`src/rtl/weight_rd_sched_pkg.sv`:
```
// Shared constants and FSM encoding for the weight-buffer read scheduler.
package weight_rd_sched_pkg;

  localparam int WT_ADDR_W  = 11;
  localparam int WT_NUM_COL = 8;
  localparam int WT_PASS_W  = 8;
  localparam int LAYER_W    = 4;

  typedef enum logic [2:0] {
    S_IDLE  = 3'd0,
    S_LOAD  = 3'd1,
    S_RUN   = 3'd2,
    S_DRAIN = 3'd3,
    S_DONE  = 3'd4
  } sched_state_t;

endpackage

```
`src/rtl/weight_rd_sched_if.sv`:
```
// Job handshake plus weight-buffer read bus between layer controller, scheduler and buffer.
interface weight_rd_sched_if
  import weight_rd_sched_pkg::*;
#(
  parameter int ADDR_WIDTH = WT_ADDR_W,
  parameter int NUM_COL    = WT_NUM_COL,
  parameter int PASS_WIDTH = WT_PASS_W
) ();

  logic                          start;
  logic [LAYER_W-1:0]            cfg_layer;
  logic [ADDR_WIDTH-1:0]         cfg_base;
  logic [ADDR_WIDTH-1:0]         cfg_len;
  logic [PASS_WIDTH-1:0]         cfg_pass;
  logic                          stall;
  logic                          busy;
  logic                          done;
  logic [LAYER_W-1:0]            layer2weight_cnt;
  logic [NUM_COL*ADDR_WIDTH-1:0] wt_addr;
  logic [NUM_COL-1:0]            wt_vld;

  modport master (
    output start, cfg_layer, cfg_base, cfg_len, cfg_pass, stall,
    input  busy, done, layer2weight_cnt, wt_addr, wt_vld
  );

  modport slave (
    input  start, cfg_layer, cfg_base, cfg_len, cfg_pass, stall,
    output busy, done, layer2weight_cnt, wt_addr, wt_vld
  );

endinterface

```
`src/rtl/weight_rd_stagger.sv`:
```
// DEPTH-stage addr+vld delay line with hold; output stage i lags the input by i+1 enabled cycles.
module weight_rd_stagger #(
  parameter int ADDR_WIDTH = 11,
  parameter int DEPTH      = 7
) (
  input  logic                        clk,
  input  logic                        rst,
  input  logic                        en,
  input  logic [ADDR_WIDTH-1:0]       in_addr,
  input  logic                        in_vld,
  output logic [DEPTH*ADDR_WIDTH-1:0] out_addr,
  output logic [DEPTH-1:0]            out_vld
);

  logic [ADDR_WIDTH-1:0] addr_p [DEPTH];
  logic [DEPTH-1:0]      vld_p;

  always_ff @(posedge clk) begin
    if (rst) begin
      for (int i = 0; i < DEPTH; i++) addr_p[i] <= '0;
      vld_p <= '0;
    end else if (en) begin
      addr_p[0] <= in_addr;
      vld_p[0]  <= in_vld;
      for (int i = 1; i < DEPTH; i++) begin
        addr_p[i] <= addr_p[i-1];
        vld_p[i]  <= vld_p[i-1];
      end
    end
  end

  for (genvar g = 0; g < DEPTH; g++) begin : g_out
    assign out_addr[g*ADDR_WIDTH +: ADDR_WIDTH] = addr_p[g];
  end
  assign out_vld = vld_p;

endmodule

```
`src/rtl/weight_rd_sched.sv`:
```
// Weight-buffer read scheduler: issues len*pass column-0 reads and staggers them across NUM_COL columns.
module weight_rd_sched
  import weight_rd_sched_pkg::*;
#(
  parameter int ADDR_WIDTH = WT_ADDR_W,
  parameter int NUM_COL    = WT_NUM_COL,
  parameter int PASS_WIDTH = WT_PASS_W
) (
  input  logic         clk_cal,
  input  logic         rst_cal,
  weight_rd_sched_if.slave bus
);

  localparam int CNT_W = $clog2(NUM_COL);

  sched_state_t state, state_nxt;

  logic [LAYER_W-1:0]    layer_q;
  logic [ADDR_WIDTH-1:0] base_q, len_q, idx_q, addr0_q;
  logic [PASS_WIDTH-1:0] pass_q, pidx_q;
  logic [CNT_W-1:0]      drain_q;
  logic                  vld0_q, busy_q, done_q;

  logic accept, hold, step, job_empty, idx_last, pass_last, drain_last;

  logic [(NUM_COL-1)*ADDR_WIDTH-1:0] chain_addr;
  logic [NUM_COL-2:0]                chain_vld;

  always_ff @(posedge clk_cal) begin
    if (rst_cal) state <= S_IDLE;
    else         state <= state_nxt;
  end

  always_comb begin
    state_nxt = state;
    unique case (state)
      S_IDLE:  if (bus.start) state_nxt = S_LOAD;
      S_LOAD:  state_nxt = job_empty ? S_DONE : S_RUN;
      S_RUN:   if (step && idx_last && pass_last) state_nxt = S_DRAIN;
      S_DRAIN: if (step && drain_last) state_nxt = S_DONE;
      S_DONE:  state_nxt = S_IDLE;
      default: state_nxt = S_IDLE;
    endcase
  end

  // Stall only freezes the read pipeline; outside RUN/DRAIN it is ignored.
  always_comb begin
    accept     = (state == S_IDLE) && bus.start;
    hold       = bus.stall && ((state == S_RUN) || (state == S_DRAIN));
    step       = !hold;
    job_empty  = (len_q == '0) || (pass_q == '0);
    idx_last   = (idx_q == len_q - ADDR_WIDTH'(1));
    pass_last  = (pidx_q == pass_q - PASS_WIDTH'(1));
    drain_last = (drain_q == CNT_W'(NUM_COL-2));
  end

  // Column-0 issue stage: counters track the element currently on the output.
  always_ff @(posedge clk_cal) begin
    if (rst_cal) begin
      layer_q <= '0;
      base_q  <= '0;
      len_q   <= '0;
      pass_q  <= '0;
      idx_q   <= '0;
      pidx_q  <= '0;
      addr0_q <= '0;
      vld0_q  <= 1'b0;
      drain_q <= '0;
      busy_q  <= 1'b0;
      done_q  <= 1'b0;
    end else begin
      busy_q <= (state_nxt != S_IDLE);
      done_q <= (state_nxt == S_DONE);
      if (accept) begin
        layer_q <= bus.cfg_layer;
        base_q  <= bus.cfg_base;
        len_q   <= bus.cfg_len;
        pass_q  <= bus.cfg_pass;
      end
      if ((state == S_LOAD) && !job_empty) begin
        addr0_q <= base_q;
        vld0_q  <= 1'b1;
        idx_q   <= '0;
        pidx_q  <= '0;
      end else if ((state == S_RUN) && step) begin
        if (idx_last && pass_last) begin
          vld0_q <= 1'b0;
        end else if (idx_last) begin
          idx_q   <= '0;
          pidx_q  <= pidx_q + PASS_WIDTH'(1);
          addr0_q <= base_q;
        end else begin
          idx_q   <= idx_q + ADDR_WIDTH'(1);
          addr0_q <= addr0_q + ADDR_WIDTH'(1);
        end
      end
      if (state != S_DRAIN)  drain_q <= '0;
      else if (step)         drain_q <= drain_q + CNT_W'(1);
    end
  end

  // Columns 1..NUM_COL-1: systolic stagger behind column 0.
  weight_rd_stagger #(
    .ADDR_WIDTH (ADDR_WIDTH),
    .DEPTH      (NUM_COL-1)
  ) u_stagger (
    .clk      (clk_cal),
    .rst      (rst_cal),
    .en       (step),
    .in_addr  (addr0_q),
    .in_vld   (vld0_q),
    .out_addr (chain_addr),
    .out_vld  (chain_vld)
  );

  assign bus.busy             = busy_q;
  assign bus.done             = done_q;
  assign bus.layer2weight_cnt = layer_q;
  assign bus.wt_addr          = {chain_addr, addr0_q};
  assign bus.wt_vld           = hold ? '0 : {chain_vld, vld0_q};

endmodule
```
`src/flat_wrapper.sv`:
```
// flat-port wrapper written by rule: the top's interface ports become plain ports
module weight_rd_sched_flat import weight_rd_sched_pkg::*;
#(
  parameter int ADDR_WIDTH = WT_ADDR_W,
  parameter int NUM_COL    = WT_NUM_COL,
  parameter int PASS_WIDTH = WT_PASS_W
)
  (clk_cal, rst_cal, bus_start, bus_cfg_layer, bus_cfg_base, bus_cfg_len, bus_cfg_pass, bus_stall, bus_busy, bus_done, bus_layer2weight_cnt, bus_wt_addr, bus_wt_vld);
  weight_rd_sched_if #(.ADDR_WIDTH(ADDR_WIDTH), .NUM_COL(NUM_COL), .PASS_WIDTH(PASS_WIDTH)) bus_i ();
  input  logic clk_cal;
  input  logic rst_cal;
  input wire logic [$bits(bus_i.start)-1:0] bus_start;
  input wire logic [$bits(bus_i.cfg_layer)-1:0] bus_cfg_layer;
  input wire logic [$bits(bus_i.cfg_base)-1:0] bus_cfg_base;
  input wire logic [$bits(bus_i.cfg_len)-1:0] bus_cfg_len;
  input wire logic [$bits(bus_i.cfg_pass)-1:0] bus_cfg_pass;
  input wire logic [$bits(bus_i.stall)-1:0] bus_stall;
  output wire logic [$bits(bus_i.busy)-1:0] bus_busy;
  output wire logic [$bits(bus_i.done)-1:0] bus_done;
  output wire logic [$bits(bus_i.layer2weight_cnt)-1:0] bus_layer2weight_cnt;
  output wire logic [$bits(bus_i.wt_addr)-1:0] bus_wt_addr;
  output wire logic [$bits(bus_i.wt_vld)-1:0] bus_wt_vld;
  assign bus_i.start = bus_start;
  assign bus_i.cfg_layer = bus_cfg_layer;
  assign bus_i.cfg_base = bus_cfg_base;
  assign bus_i.cfg_len = bus_cfg_len;
  assign bus_i.cfg_pass = bus_cfg_pass;
  assign bus_i.stall = bus_stall;
  assign bus_busy = bus_i.busy;
  assign bus_done = bus_i.done;
  assign bus_layer2weight_cnt = bus_i.layer2weight_cnt;
  assign bus_wt_addr = bus_i.wt_addr;
  assign bus_wt_vld = bus_i.wt_vld;
  weight_rd_sched #(.ADDR_WIDTH(ADDR_WIDTH), .NUM_COL(NUM_COL), .PASS_WIDTH(PASS_WIDTH)) u_core (.clk_cal(clk_cal), .rst_cal(rst_cal), .bus(bus_i));
endmodule
```
`config.mk`:
```
export PLATFORM = asap7
export DESIGN_NAME = weight_rd_sched_flat
export DESIGN_NICKNAME = d
export VERILOG_FILES = /design/src/rtl/weight_rd_sched_pkg.sv /design/src/rtl/weight_rd_sched_if.sv /design/src/rtl/weight_rd_stagger.sv /design/src/rtl/weight_rd_sched.sv /design/src/flat_wrapper.sv
export SDC_FILE = /design/constraint.sdc
export NUM_CORES = 1
export LEC_CHECK = 0
export BUFFER_PORTS_ARGS = -buffer_cell BUFx3_ASAP7_75t_R
export CAP_MARGIN = 25
export CORE_AREA = 1 1 18.6 18.8
export CORNER = BC
export DETAILED_ROUTE_END_ITERATION = 10
export DIE_AREA = 0 0 19.6 19.8
export GPL_ROUTABILITY_DRIVEN = 0
export PLACE_DENSITY_LB_ADDON = 0.25
export SKIP_LAST_GASP = 1
export SLEW_MARGIN = 20
export SYNTH_ARGS = -nofsm -noshare
export SYNTH_HDL_FRONTEND = slang
export SYNTH_SLANG_ARGS = --single-unit
```
`constraint.sdc`:
```
# times in ps, capacitances in fF
create_clock -name clk_cal -period 313 [get_ports clk_cal]
set_input_delay 31.3 -clock clk_cal [delete_from_list [all_inputs] [get_ports clk_cal]]
set_output_delay 31.3 -clock clk_cal [all_outputs]
set_load 2 [all_outputs]
```
==> out/qor.txt, run 1 <==
OUTCOME
---------------------------------------------------------------------------------
Status                                                                  completed

SYNTH
---------------------------------------------------------------------------------
Syn_area_per_cell                                                       0.129 um2
Part of the Yosys area used for sequential elements                         0.426
Combined area of all synthesized cells                                    107 um2
Top cells by area in the synthesized netlist                         DFFHQNx1 43%, OA211x2 13%, NAND2x1 10%
Count of mapped cells out of synthesis                                        826
Number of synthesized register bits                                           156
Proportion of netlist area held by the largest area contributor             0.426
Library cell occupying the most area in the post-synthesis netlist       DFFHQNx1
Number of unique standard cell types used by synthesis                         32
Count of synthesis-stage warnings from yosys                                    1
Post-Synthesis Net Count                                                      864

PLACED DESIGN
---------------------------------------------------------------------------------
Dpl hpwl                                                                  1540 um
Placement Setup Slack                                                     7.65 ps
Placed cell count                                                            1055
Number of buffers added on ports                                              139

TIMING
---------------------------------------------------------------------------------
Maximum clock frequency                                                  3280 MHz
Setup_tns                                                                    0 ps
Setup clock skew after layout                                             4.76 ps
Max-slew violation total from the final report                                  0
Slew HR                                                                     0.588
Time the worst path needs with I/O delays and setup                        305 ps
Worst setup margin                                                        8.45 ps
Final hold violation count                                                      0
Transition time at the pin with the least slew margin                      132 ps
Crit share post-route                                                       0.973
Unrepaired setup endpoints after global routing                             false
Setup-violating endpoint count in the final report                              0
Hold Worst Slack                                                          5.67 ps

FLOORPLANNING
---------------------------------------------------------------------------------
Die Area                                                                  388 um2
Die outline height                                                        19.8 um
Core area                                                                 308 um2
Effective utilization at floorplan                                          0.347
Floorplan row count                                                            65
Width of the chip                                                         19.6 um
Count of boundary I/O pins                                                    140

GLOBAL ROUTING
---------------------------------------------------------------------------------
Maximum number of pins on one net before global-route repair                   82
Grt ovf                                                                         0
Global-route wire length before repair                                    3430 um
Number of global-route vias before repair                                    6961
GRT Total Usage                                                            0.0683

CLOCK NETWORK
---------------------------------------------------------------------------------
Clock sink count                                                              156
Postcts setup bufs                                                              0
Number of buffers inserted during clock tree synthesis                         17
Clock insertion delay at the later pin of the skew report                   63 ps
Number of hold buffers added after cts                                         68
Clock transition at the registers of the reported paths                     14 ps
Clock tree from TritonCTS                                                   built
Htree depth                                                                     4
Quantity of gates resized following cts                                         0
Maximum root-to-sink buffer count                                               2
Clock root buffer                                                           BUFx4

PWR
---------------------------------------------------------------------------------
PwrDens                                                              15800 nW/um2
Net load switching power                                                 0.617 mW
Sequential cell fraction of total power                                     0.430
Net Sw Frac                                                                 0.296
Clock network fraction of total power                                       0.352
Worst voltage drop across the vdd grid                                  0.00531 V
Internal power                                                            1.47 mW
Leakage power summed over all cells                                       91.4 nW
Part of the total power dissipated in combinational logic                   0.218

WORST HOLD PATH
---------------------------------------------------------------------------------
Worst hold endpoint                                                  u_core.addr0_q[0]
Hold path start                                                           rst_cal
Number of cells on the worst hold path                                          4
Class of the tightest hold or removal check                                in2reg

WORST SETUP PATH
---------------------------------------------------------------------------------
Crit path launch type                                                   flip-flop
CP Class                                                                  reg2reg
Top fanout value on the critical path                                          12
Required time of the critical path                                         372 ps
RR Endpoint                                                          u_core.addr0_q[3]
Depth of the worst register-to-register path                                    8
Endpoint type of the worst setup path                                   flip-flop
Start of the worst register-to-register path                         u_core.pass_q[3]
Worst reg2reg setup slack                                                    8 ps
WP data arrival                                                            363 ps

ROUTE
---------------------------------------------------------------------------------
Post-route ant nets                                                             0
Router iterations before antenna repair                                         4
Post-route DRC                                                                  0
DR WL/cell                                                                1.88 um
Iter 0 DRT Violations                                                         264
Vias post-DR                                                                 7550
Overall routed net length                                                 2170 um
Vias per inst                                                                6.53

RUN
---------------------------------------------------------------------------------
Max-capacitance violation count                                                 0

CELLS AND AREA
---------------------------------------------------------------------------------
Inserted Diodes                                                                 0
Area grow syn2layout                                                        23.9%
Final core utilization                                                      0.429
Ratio of cells with drive above 1 in the final layout                       0.451
Final std cells w/o fill                                                     1157
Number of fillers in the final layout                                        1596
Number of nets at the end of the flow                                        1052

-- sequential cells by signal, indices dropped and copies added, names as in the netlist, 2 cells and up --
register,flops
u_core.u_stagger.addr_p,77
u_core.addr0_q,11
u_core.base_q,11
u_core.idx_q,11
u_core.len_q,11
u_core.pass_q,8
u_core.pidx_q,8
u_core.u_stagger.out_vld,7
u_core.bus.layer2weight_cnt,4
u_core.drain_q,3
u_core.state,2
-- layout make-up --
type	instances	area (um2)	share of cell area
Clock buffer	18	3.81	0.0288
Timing Repair Buffer	226	19.3	0.146
Multi-Input combinational cell	491	51.5	0.390
Clock inverter	14	2.95	0.0223
Sequential cell	156	45.5	0.344
Inverter	122	5.35	0.0405
Tap cell	130	3.79	0.0287
-- cell families after synthesis --
family,Yosys count,share of synthesized area
buffers and inverters,179,0.0925
and+or+nand+nor,264,0.227
DFF,156,0.426
AOI/OAI and AO/OA,192,0.202
xor gates and xnor gates,35,0.0526
-- cells in the mapped netlist, drive strengths merged --
master,instances
AO32,9
NAND3,2
XNOR2,21
XOR2,14
AOI21,12
AOI221,1
OR4,11
NAND2,127
AO221,1
OAI21,9
OR5,3
AOI211,2
AND4,9
OR3,17
BUF,57
AO21,33
OR2,12
DFFHQN,156
AND5,7
NOR2,27
AND2,27
AND3,20
NOR3,2
OA211,117
AO22,1
OA21,7
INV,122
-- cell usage in the layout, fill, tap and decap left out, drive strengths merged --
cell and count:
NAND2 127, AND2 27, AND4 9, AOI211 2, AND5 7, AO21 33
CKINVDC 7, NOR3 2, AOI221 1, AND3 20, BUF 244, XNOR2 21
XOR2 14, OAI21 9, INV 129, OR3 17, OR4 11, OA21 7
DFFHQN 156, NAND3 2, AO32 9, OR2 12, NOR2 27, AO221 1
OR5 3, AO22 1, AOI21 12, OA211 117
-- critical path, cell delays in order (launching register included) --
cell      delay, ps
DFFHQNx1         45
AND4x1           44
XNOR2x2          27
AND4x1           21
OA211x2          24
AND4x2           40
OA21x2           35
NOR2x1           28
AO32x1           31
-- through the flow --
stage | instance area [um2] | power [mW]
2_1_floorplan | 107 | 1.26
3_3_place_gp | 120 | 1.36
3_5_place_dp | 120 | 1.36
4_1_cts | 132 | 2.10
5_1_grt | 132 | 2.15
6_report | 132 | 2.08
-- worst max path at each step --
stage | start | to | slack, ps | depth (start not counted)
floorplan | u_core.len_q[2] | u_core.pidx_q[4] | 42 | 9
global placement | u_core.pass_q[3] | u_core.addr0_q[5] | 13 | 8
detailed placement | u_core.pass_q[3] | u_core.addr0_q[5] | 8 | 8
CTS | u_core.pass_q[3] | u_core.addr0_q[3] | 9 | 8
global route | u_core.pass_q[3] | u_core.addr0_q[4] | 0.3 | 8
finish | u_core.pass_q[3] | u_core.addr0_q[3] | 8 | 8
-- layer usage --
metal	vias to the layer above	routed length (um)	global-route usage
M1	3131	-	-
M3	281	1000	0.131
M4	90	133	0.0221
M6	0	0	0
M7	-	0	0
M2	4048	955	0.162
M5	0	76	0.0194
-- power groups by stage --
stage	clock network (mW)	logic [mW]	registers, mW
floorplan	0	0.338	0.918
global placement	0	0.434	0.922
detailed placement	0	0.435	0.922
CTS	0.746	0.456	0.897
global route	0.770	0.476	0.900
finish	0.734	0.454	0.896
(Power assumes the default switching activity.)
==> inputs of run 2 (changes only) <==
CORE_AREA = 1 1 19 19.2   (was 1 1 18.6 18.8)
DIE_AREA = 0 0 20 20.2   (was 0 0 19.6 19.8)
SYNTH_HIERARCHICAL = 1   (was unset)
SYNTH_MINIMUM_KEEP_SIZE = 0   (was unset)
==> out/qor.txt, run 2 <==
OUTCOME
---------------------------------------------------------------------------------
Status                                                                  completed

CELLS AND AREA
---------------------------------------------------------------------------------
Area grow syn2layout                                                        20.7%
Largest register by flop count                                       u_core/u_stagger/addr_p
Reg area                                                                 45.5 um2   about the same
Most common cell after layout, fill and taps aside                       DFFHQNx1
Final std cells w/o fill                                                     1190   +2.9%
Area of the multi-input gates                                            54.4 um2   +5.7%
Number of fillers in the final layout                                        1600   +0.25%
Ratio of cells with drive above 1 in the final layout                       0.479   +0.0283
Flip-flop count of the largest register after layout                           77   unchanged
Final core utilization                                                      0.416   -0.0129
Most used cells in the layout excluding fill and tap cells           155 x DFFHQNx1, 151 x BUFx3, 132 x INVx1
Inserted Diodes                                                                 0   unchanged
Number of nets at the end of the flow                                        1081   +2.8%

RUN
---------------------------------------------------------------------------------
Max-capacitance violation count                                                 0   unchanged

TIMING
---------------------------------------------------------------------------------
Max-slew violation total from the final report                                  0   unchanged
Crit share post-route                                                       0.968   -0.00488
Slew HR                                                                     0.666   +0.0781
Setup clock skew after layout                                             4.74 ps   -0.0216 ps
Maximum clock frequency                                                  3300 MHz   +0.50%
Transition time at the pin with the least slew margin                      107 ps   -25.0 ps
Worst setup margin                                                        9.98 ps   +1.53 ps
Hold Worst Slack                                                          3.33 ps   -2.35 ps
Time the worst path needs with I/O delays and setup                        303 ps   -1.53 ps
Setup_tns                                                                    0 ps   unchanged
Setup-violating endpoint count in the final report                              0   unchanged
Unrepaired setup endpoints after global routing                             false
Final hold violation count                                                      0   unchanged

WORST SETUP PATH
---------------------------------------------------------------------------------
CP Class                                                                  reg2out
Crit path from                                                       u_core/state[1]
WP data arrival                                                            272 ps   -91 ps
Worst reg2reg setup slack                                                   21 ps   +12 ps
Required time of the critical path                                         282 ps   -90 ps
Endpoint type of the worst setup path                                primary output
Start of the worst register-to-register path                         u_core/len_q[0]
Crit path launch type                                                   flip-flop
Top fanout value on the critical path                                          59   +47

CLOCK NETWORK
---------------------------------------------------------------------------------
Maximum root-to-sink buffer count                                               2   unchanged
Htree depth                                                                     4   unchanged
Clock root buffer                                                           BUFx4
Postcts setup bufs                                                              0   unchanged
Clock transition at the registers of the reported paths                     14 ps   about the same
Clock insertion delay at the later pin of the skew report                   65 ps   about the same
Clock tree from TritonCTS                                                   built
Number of buffers inserted during clock tree synthesis                         17   unchanged
Clock sink count                                                              156   unchanged

SYNTH
---------------------------------------------------------------------------------
Count of synthesis-stage warnings from yosys                                   35   +34
Combined area of all synthesized cells                                    112 um2   +4.8%
Count of mapped cells out of synthesis                                        853   +3.3%
Syn_area_per_cell                                                       0.131 um2   +1.5%
Part of the Yosys area used for sequential elements                         0.407   -0.0196
Top cells by area in the synthesized netlist                         DFFHQNx1 41%, OA211x2 12%, NAND2x1 9.2%
Number of synthesized register bits                                           156   unchanged
Proportion of netlist area held by the largest area contributor             0.407   -0.0196
Post-Synthesis Net Count                                                      891   +3.1%
Library cell with the highest instance count after synthesis             DFFHQNx1
Synth top cells by count                                             156 x DFFHQNx1, 133 x INVx1, 118 x NAND2x1, 114 x OA211x2, 40 x AND2x2
Library cell occupying the most area in the post-synthesis netlist       DFFHQNx1
Post-synth ARST share                                                           0   unchanged
Primary flip-flop cell chosen by synthesis mapping                       DFFHQNx1
Number of unique standard cell types used by synthesis                         41   +28%

WORST HOLD PATH
---------------------------------------------------------------------------------
Class of the tightest hold or removal check                                in2reg
Hold path start                                                           rst_cal

FLOORPLANNING
---------------------------------------------------------------------------------
Die outline height                                                        20.2 um   +2.0%
Floorplan row count                                                            67   +3.1%
Count of boundary I/O pins                                                    140   unchanged
Core area                                                                 324 um2   +5.3%
Die Area                                                                  404 um2   +4.1%
Effective utilization at floorplan                                          0.345   -0.00161
Width of the chip                                                           20 um   +2.0%

GLOBAL ROUTING
---------------------------------------------------------------------------------
Grt ovf                                                                         0   unchanged
Number of global-route vias before repair                                    7254   +4.2%
Maximum number of pins on one net before global-route repair                   75   -8.5%
GRT Total Usage                                                            0.0682   -0.000102
Global-route wire length before repair                                    3580 um   +4.3%

PWR
---------------------------------------------------------------------------------
Net load switching power                                                 0.612 mW   -0.84%
Internal power                                                            1.54 mW   +5.0%
Worst voltage drop across the vdd grid                                  0.00472 V   -11%
Clock network fraction of total power                                       0.363   +0.011
Sequential cell fraction of total power                                     0.415   -0.015
Net Sw Frac                                                                 0.285   -0.0117
PwrDens                                                              15900 nW/um2   +1.1%
Part of the total power dissipated in combinational logic                   0.222   +0.004
Leakage power summed over all cells                                       91.6 nW   +0.19%

ROUTE
---------------------------------------------------------------------------------
Vias post-DR                                                                 7797   +3.3%
Overall routed net length                                                 2240 um   +3.2%
DR WL/cell                                                                1.88 um   +0.32%
Router iterations before antenna repair                                         4   unchanged
Vias per inst                                                                6.55   +0.41%
Post-route ant nets                                                             0   unchanged
Post-route DRC                                                                  0   unchanged
Iter 0 DRT Violations                                                         346   +31%

PLACED DESIGN
---------------------------------------------------------------------------------
Dpl hpwl                                                                  1610 um   +5.0%
Placed cell count                                                            1087   +3.0%
Placement Setup Slack                                                     20.3 ps   +12.7 ps
Number of buffers added on ports                                              139   unchanged

## run 2: layout make-up
cell class                 count  share of cell area
clock buffer                  21              0.0337
clock inverter                11              0.0116
inverter                     133              0.0433
multi-input combinational    507               0.403
sequential                   156               0.337
tap                          134              0.0289
timing repair buffer         228               0.143
## run 2: what timing repair did
action | 4_1_cts | 5_1_grt
hold endpoints to repair | 40 | 0
hold buffers | 71 | 0
setup endpoints to repair | 0 | 5
gates resized for setup | 0 | 3
## run 2: cell families after synthesis
| kind of cell | Yosys count | synth area share |
|---|---|---|
| compound gates | 207 | 0.213 |
| xor+xnor | 34 | 0.0490 |
| buf+inv | 190 | 0.108 |
| flops | 156 | 0.407 |
| simple gates | 266 | 0.223 |
## run 2: routing by layer
metal  wire [um]  GRT usage
M4           157     0.0231
M7             0          0
M6             0          0
M5            62     0.0202
M3          1020      0.126
M2           999      0.165
## run 2: metrics by stage
stage                     cell area (um2)  power (mW)
after global routing                  135        2.21
after detailed placement              124        1.38
after floorplan                       112        1.29
after CTS                             135        2.17
after global placement                124        1.38
final                                 135        2.15
## run 2: worst max-delay path, cell delays in order (launching register included)
cell      delay, ps
DFFHQNx2         52
INVx1            15
AND3x2           32
INVx3            10
BUFx6f           23
AND2x2           32
BUFx3            14
## run 2: worst paths after layout
check                                    endpoint  cells past startpoint
worst max register to register    u_core/idx_q[7]                      9
worst min-delay path                u_core/vld0_q                      4
worst max-delay path                bus_wt_vld[5]                      6
worst min register to register  u_core/addr0_q[0]                      1
## run 2: power groups by stage
stage	Sequential [mW]	Clock, mW	Combinational [mW]
after global placement	0.919	0	0.457
after detailed placement	0.919	0	0.458
after global routing	0.897	0.813	0.501
after CTS	0.894	0.793	0.479
after floorplan	0.909	0	0.385
final	0.894	0.780	0.478
==> inputs of run 3 (changes only) <==
SETUP_SLACK_MARGIN = 50.0   (was unset)
clock period = 310 ps   (was 313 ps; I/O delays follow)
==> out/qor.txt, run 3 (synthesized netlist as in run 2, its figures left out) <==
GLOBAL ROUTING
--------------------------------------------------------------------------------------
Grt ovf                                                                              0   unchanged
GRT Total Usage                                                                 0.0702   +0.00204
Global-route wire length before repair                                         3660 um   +2.2%
Maximum number of pins on one net before global-route repair                        61   -19%
Number of global-route vias before repair                                         7144   -1.5%

ROUTE
--------------------------------------------------------------------------------------
Vias per inst                                                                     6.58   +0.39%
Iter 0 DRT Violations                                                              254   -27%
Post-route DRC                                                                       0   unchanged
Post-route ant nets                                                                  0   unchanged
M2 wire length                                                                 1040 um   +4.5%
Vias post-DR                                                                      8018   +2.8%
Overall routed net length                                                      2350 um   +5.1%
Highest Signal Layer                                                                M5
Router iterations before antenna repair                                              4   unchanged
M4 wire length                                                                  158 um   +0.64%
DR WL/cell                                                                     1.93 um   +2.6%
M3 layer wire length in the routed design                                      1090 um   +7.0%

FLOORPLANNING
--------------------------------------------------------------------------------------
Core area                                                                      324 um2   unchanged
Die Area                                                                       404 um2   unchanged
Count of boundary I/O pins                                                         140   unchanged
Effective utilization at floorplan                                               0.345   unchanged
Floorplan row count                                                                 67   unchanged
Width of the chip                                                                20 um   unchanged
Die outline height                                                             20.2 um   unchanged

TIMING
--------------------------------------------------------------------------------------
Hold Worst Slack                                                               4.01 ps   +0.681 ps
Transition time at the pin with the least slew margin                           116 ps   +9.11 ps
Setup clock skew after layout                                                  5.59 ps   +0.852 ps
Max-slew violation total from the final report                                       0   unchanged
Crit share post-route                                                            0.878
Unrepaired setup endpoints after global routing                                   true
Maximum clock frequency                                                       3680 MHz
Time the worst path needs with I/O delays and setup                             272 ps
Slew HR                                                                          0.637   -0.0285
Setup-violating endpoint count in the final report                                   0   unchanged
Final hold violation count                                                           0   unchanged
Setup_tns                                                                         0 ps   unchanged

CLOCK NETWORK
--------------------------------------------------------------------------------------
Clock sink count                                                                   156   unchanged
Clock tree from TritonCTS                                                        built
Maximum root-to-sink buffer count                                                    2   unchanged
Clock root buffer                                                                BUFx4
Clock transition at the registers of the reported paths                          16 ps   +2 ps
Htree depth                                                                          4   unchanged
Number of buffers inserted during clock tree synthesis                              17   unchanged
Clock insertion delay at the later pin of the skew report                        65 ps   about the same

CELLS AND AREA
--------------------------------------------------------------------------------------
Most common cell after layout, fill and taps aside                               BUFx3
Most used cells in the layout excluding fill and tap cells                173 x BUFx3, 150 x DFFHQNx1, 131 x INVx1
Final std cells w/o fill                                                          1219   +2.4%
Design area                                                                    139 um2   +2.6%
Number of nets at the end of the flow                                             1110   +2.7%
Ratio of cells with drive above 1 in the final layout                            0.500   +0.0213
Inserted Diodes                                                                      0   unchanged
Final core utilization                                                           0.427   +0.0110
Area grow syn2layout                                                             23.9%
Flip-flop count of the largest register after layout                                77   unchanged
Largest register by flop count                                            u_core/u_stagger/addr_p

PWR
--------------------------------------------------------------------------------------
Part of the total power dissipated in combinational logic                        0.228   +0.006
Internal power                                                                 1.57 mW   +2.2%
Leakage power summed over all cells                                            96.2 nW   +5.1%
Net load switching power                                                      0.645 mW   +5.3%
Sequential cell fraction of total power                                          0.408   -0.007
Worst voltage drop across the vdd grid                                       0.00606 V   +28%
PwrDens                                                                   16000 nW/um2   +0.46%
Net Sw Frac                                                                      0.291   +0.00610
Clock network fraction of total power                                            0.364   about the same

WORST SETUP PATH
--------------------------------------------------------------------------------------
Critical Path Max Stage Delay                                                    50 ps   -3 ps
Cell repeated most along the worst path                                         BUFx6f
WP data arrival                                                                 327 ps   +55 ps
Library cell contributing the largest single delay on the critical path       DFFHQNx2
Crit path cell chain                                                      AND4x2 > AOI211x1 > AO21x1 > OA21x2 > OA211x2 > BUFx6f > BUFx6f > OR4x1 > OAI21x1 > AO32x2
Required time of the critical path                                              365 ps   +83 ps
Top fanout value on the critical path                                                8   -86%
Endpoint type of the worst setup path                                        flip-flop
CP Class                                                                       reg2reg
Crit path launch type                                                        flip-flop
Worst reg2reg setup slack                                                        38 ps   +17 ps

PLACED DESIGN
--------------------------------------------------------------------------------------
Number of buffers added on ports                                                   139   unchanged
Placed cell count                                                                 1087   unchanged
Placed cell area                                                               124 um2   about the same
Dpl hpwl                                                                       1640 um   +1.5%

OUTCOME
--------------------------------------------------------------------------------------
Status                                                                       completed

RUN
--------------------------------------------------------------------------------------
Max-capacitance violation count                                                      0   unchanged

WORST HOLD PATH
--------------------------------------------------------------------------------------
Class of the tightest hold or removal check                                     in2reg

run 3: changes by cell type in the layout (fill, tap and decap cells not counted), moves of 2 or more:
cell,before,now
BUFx3,151,173
BUFx6f,6,8
DFFHQNx1,155,150
DFFHQNx2,1,6
INVx2,0,2
INVx3,3,0
run 3: layout make-up:
| type | instances | area [um2] |
|---|---|---|
| Fill cell | 1597 | 186 |
| Multi-Input combinational cell | 509 | 54.9 |
| Sequential cell | 156 | 45.6 |
| Timing Repair Buffer | 254 | 21.8 |
| Inverter | 133 | 5.90 |
| Clock buffer | 20 | 4.48 |
| Tap cell | 134 | 3.91 |
| Clock inverter | 12 | 2.01 |
| Timing Repair inverter | 1 | 0.0583 |
run 3: critical path, delay by kind of cell (launching register included):
kind            cells  cell delay (ps)
compound gates      6              106
buf+inv             2               35
flops               1               50
simple gates        2               67
run 3: power groups by stage:
| stage | sequential, mW | clock [mW] | combinational [mW] |
|---|---|---|---|
| final | 0.905 | 0.808 | 0.506 |
| after global routing | 0.908 | 0.847 | 0.529 |
| after CTS | 0.906 | 0.819 | 0.498 |
| after detailed placement | 0.931 | 0 | 0.457 |
| after global placement | 0.931 | 0 | 0.457 |
| after floorplan | 0.918 | 0 | 0.390 |
run 3: through the flow:
stage          setup slack [ps]  power, mW
6_report                   37.9       2.22
3_3_place_gp               23.4       1.39
3_5_place_dp               21.7       1.39
4_1_cts                    42.6       2.22
5_1_grt                    32.6       2.28
2_1_floorplan              42.6       1.31
run 3: path summary, 6_finish.rpt:
kind | start | to | cells past startpoint
min reg2reg | u_core/base_q[0] | u_core/addr0_q[0] | 1
min | rst_cal | u_core/vld0_q | 4
max | u_core/len_q[3] | u_core/addr0_q[9] | 10
max reg2reg | u_core/len_q[3] | u_core/addr0_q[9] | 10
run 3: repair_timing:
item                                    4_1_cts  5_1_grt
hold buffers                                 71        0
setup buffers                                17        7
pin swaps                                     9        5
gates resized for setup                      20        4
endpoints found under the hold margin        37        0
endpoints found under the setup margin       34       36
gates cloned                                  3        2
run 3: routing by layer:
layer,up-vias,GRT usage
M2,4252,0.172
M3,395,0.131
M6,0,0
M4,78,0.0225
M5,0,0.0179
M1,3293,-
M7,-,0
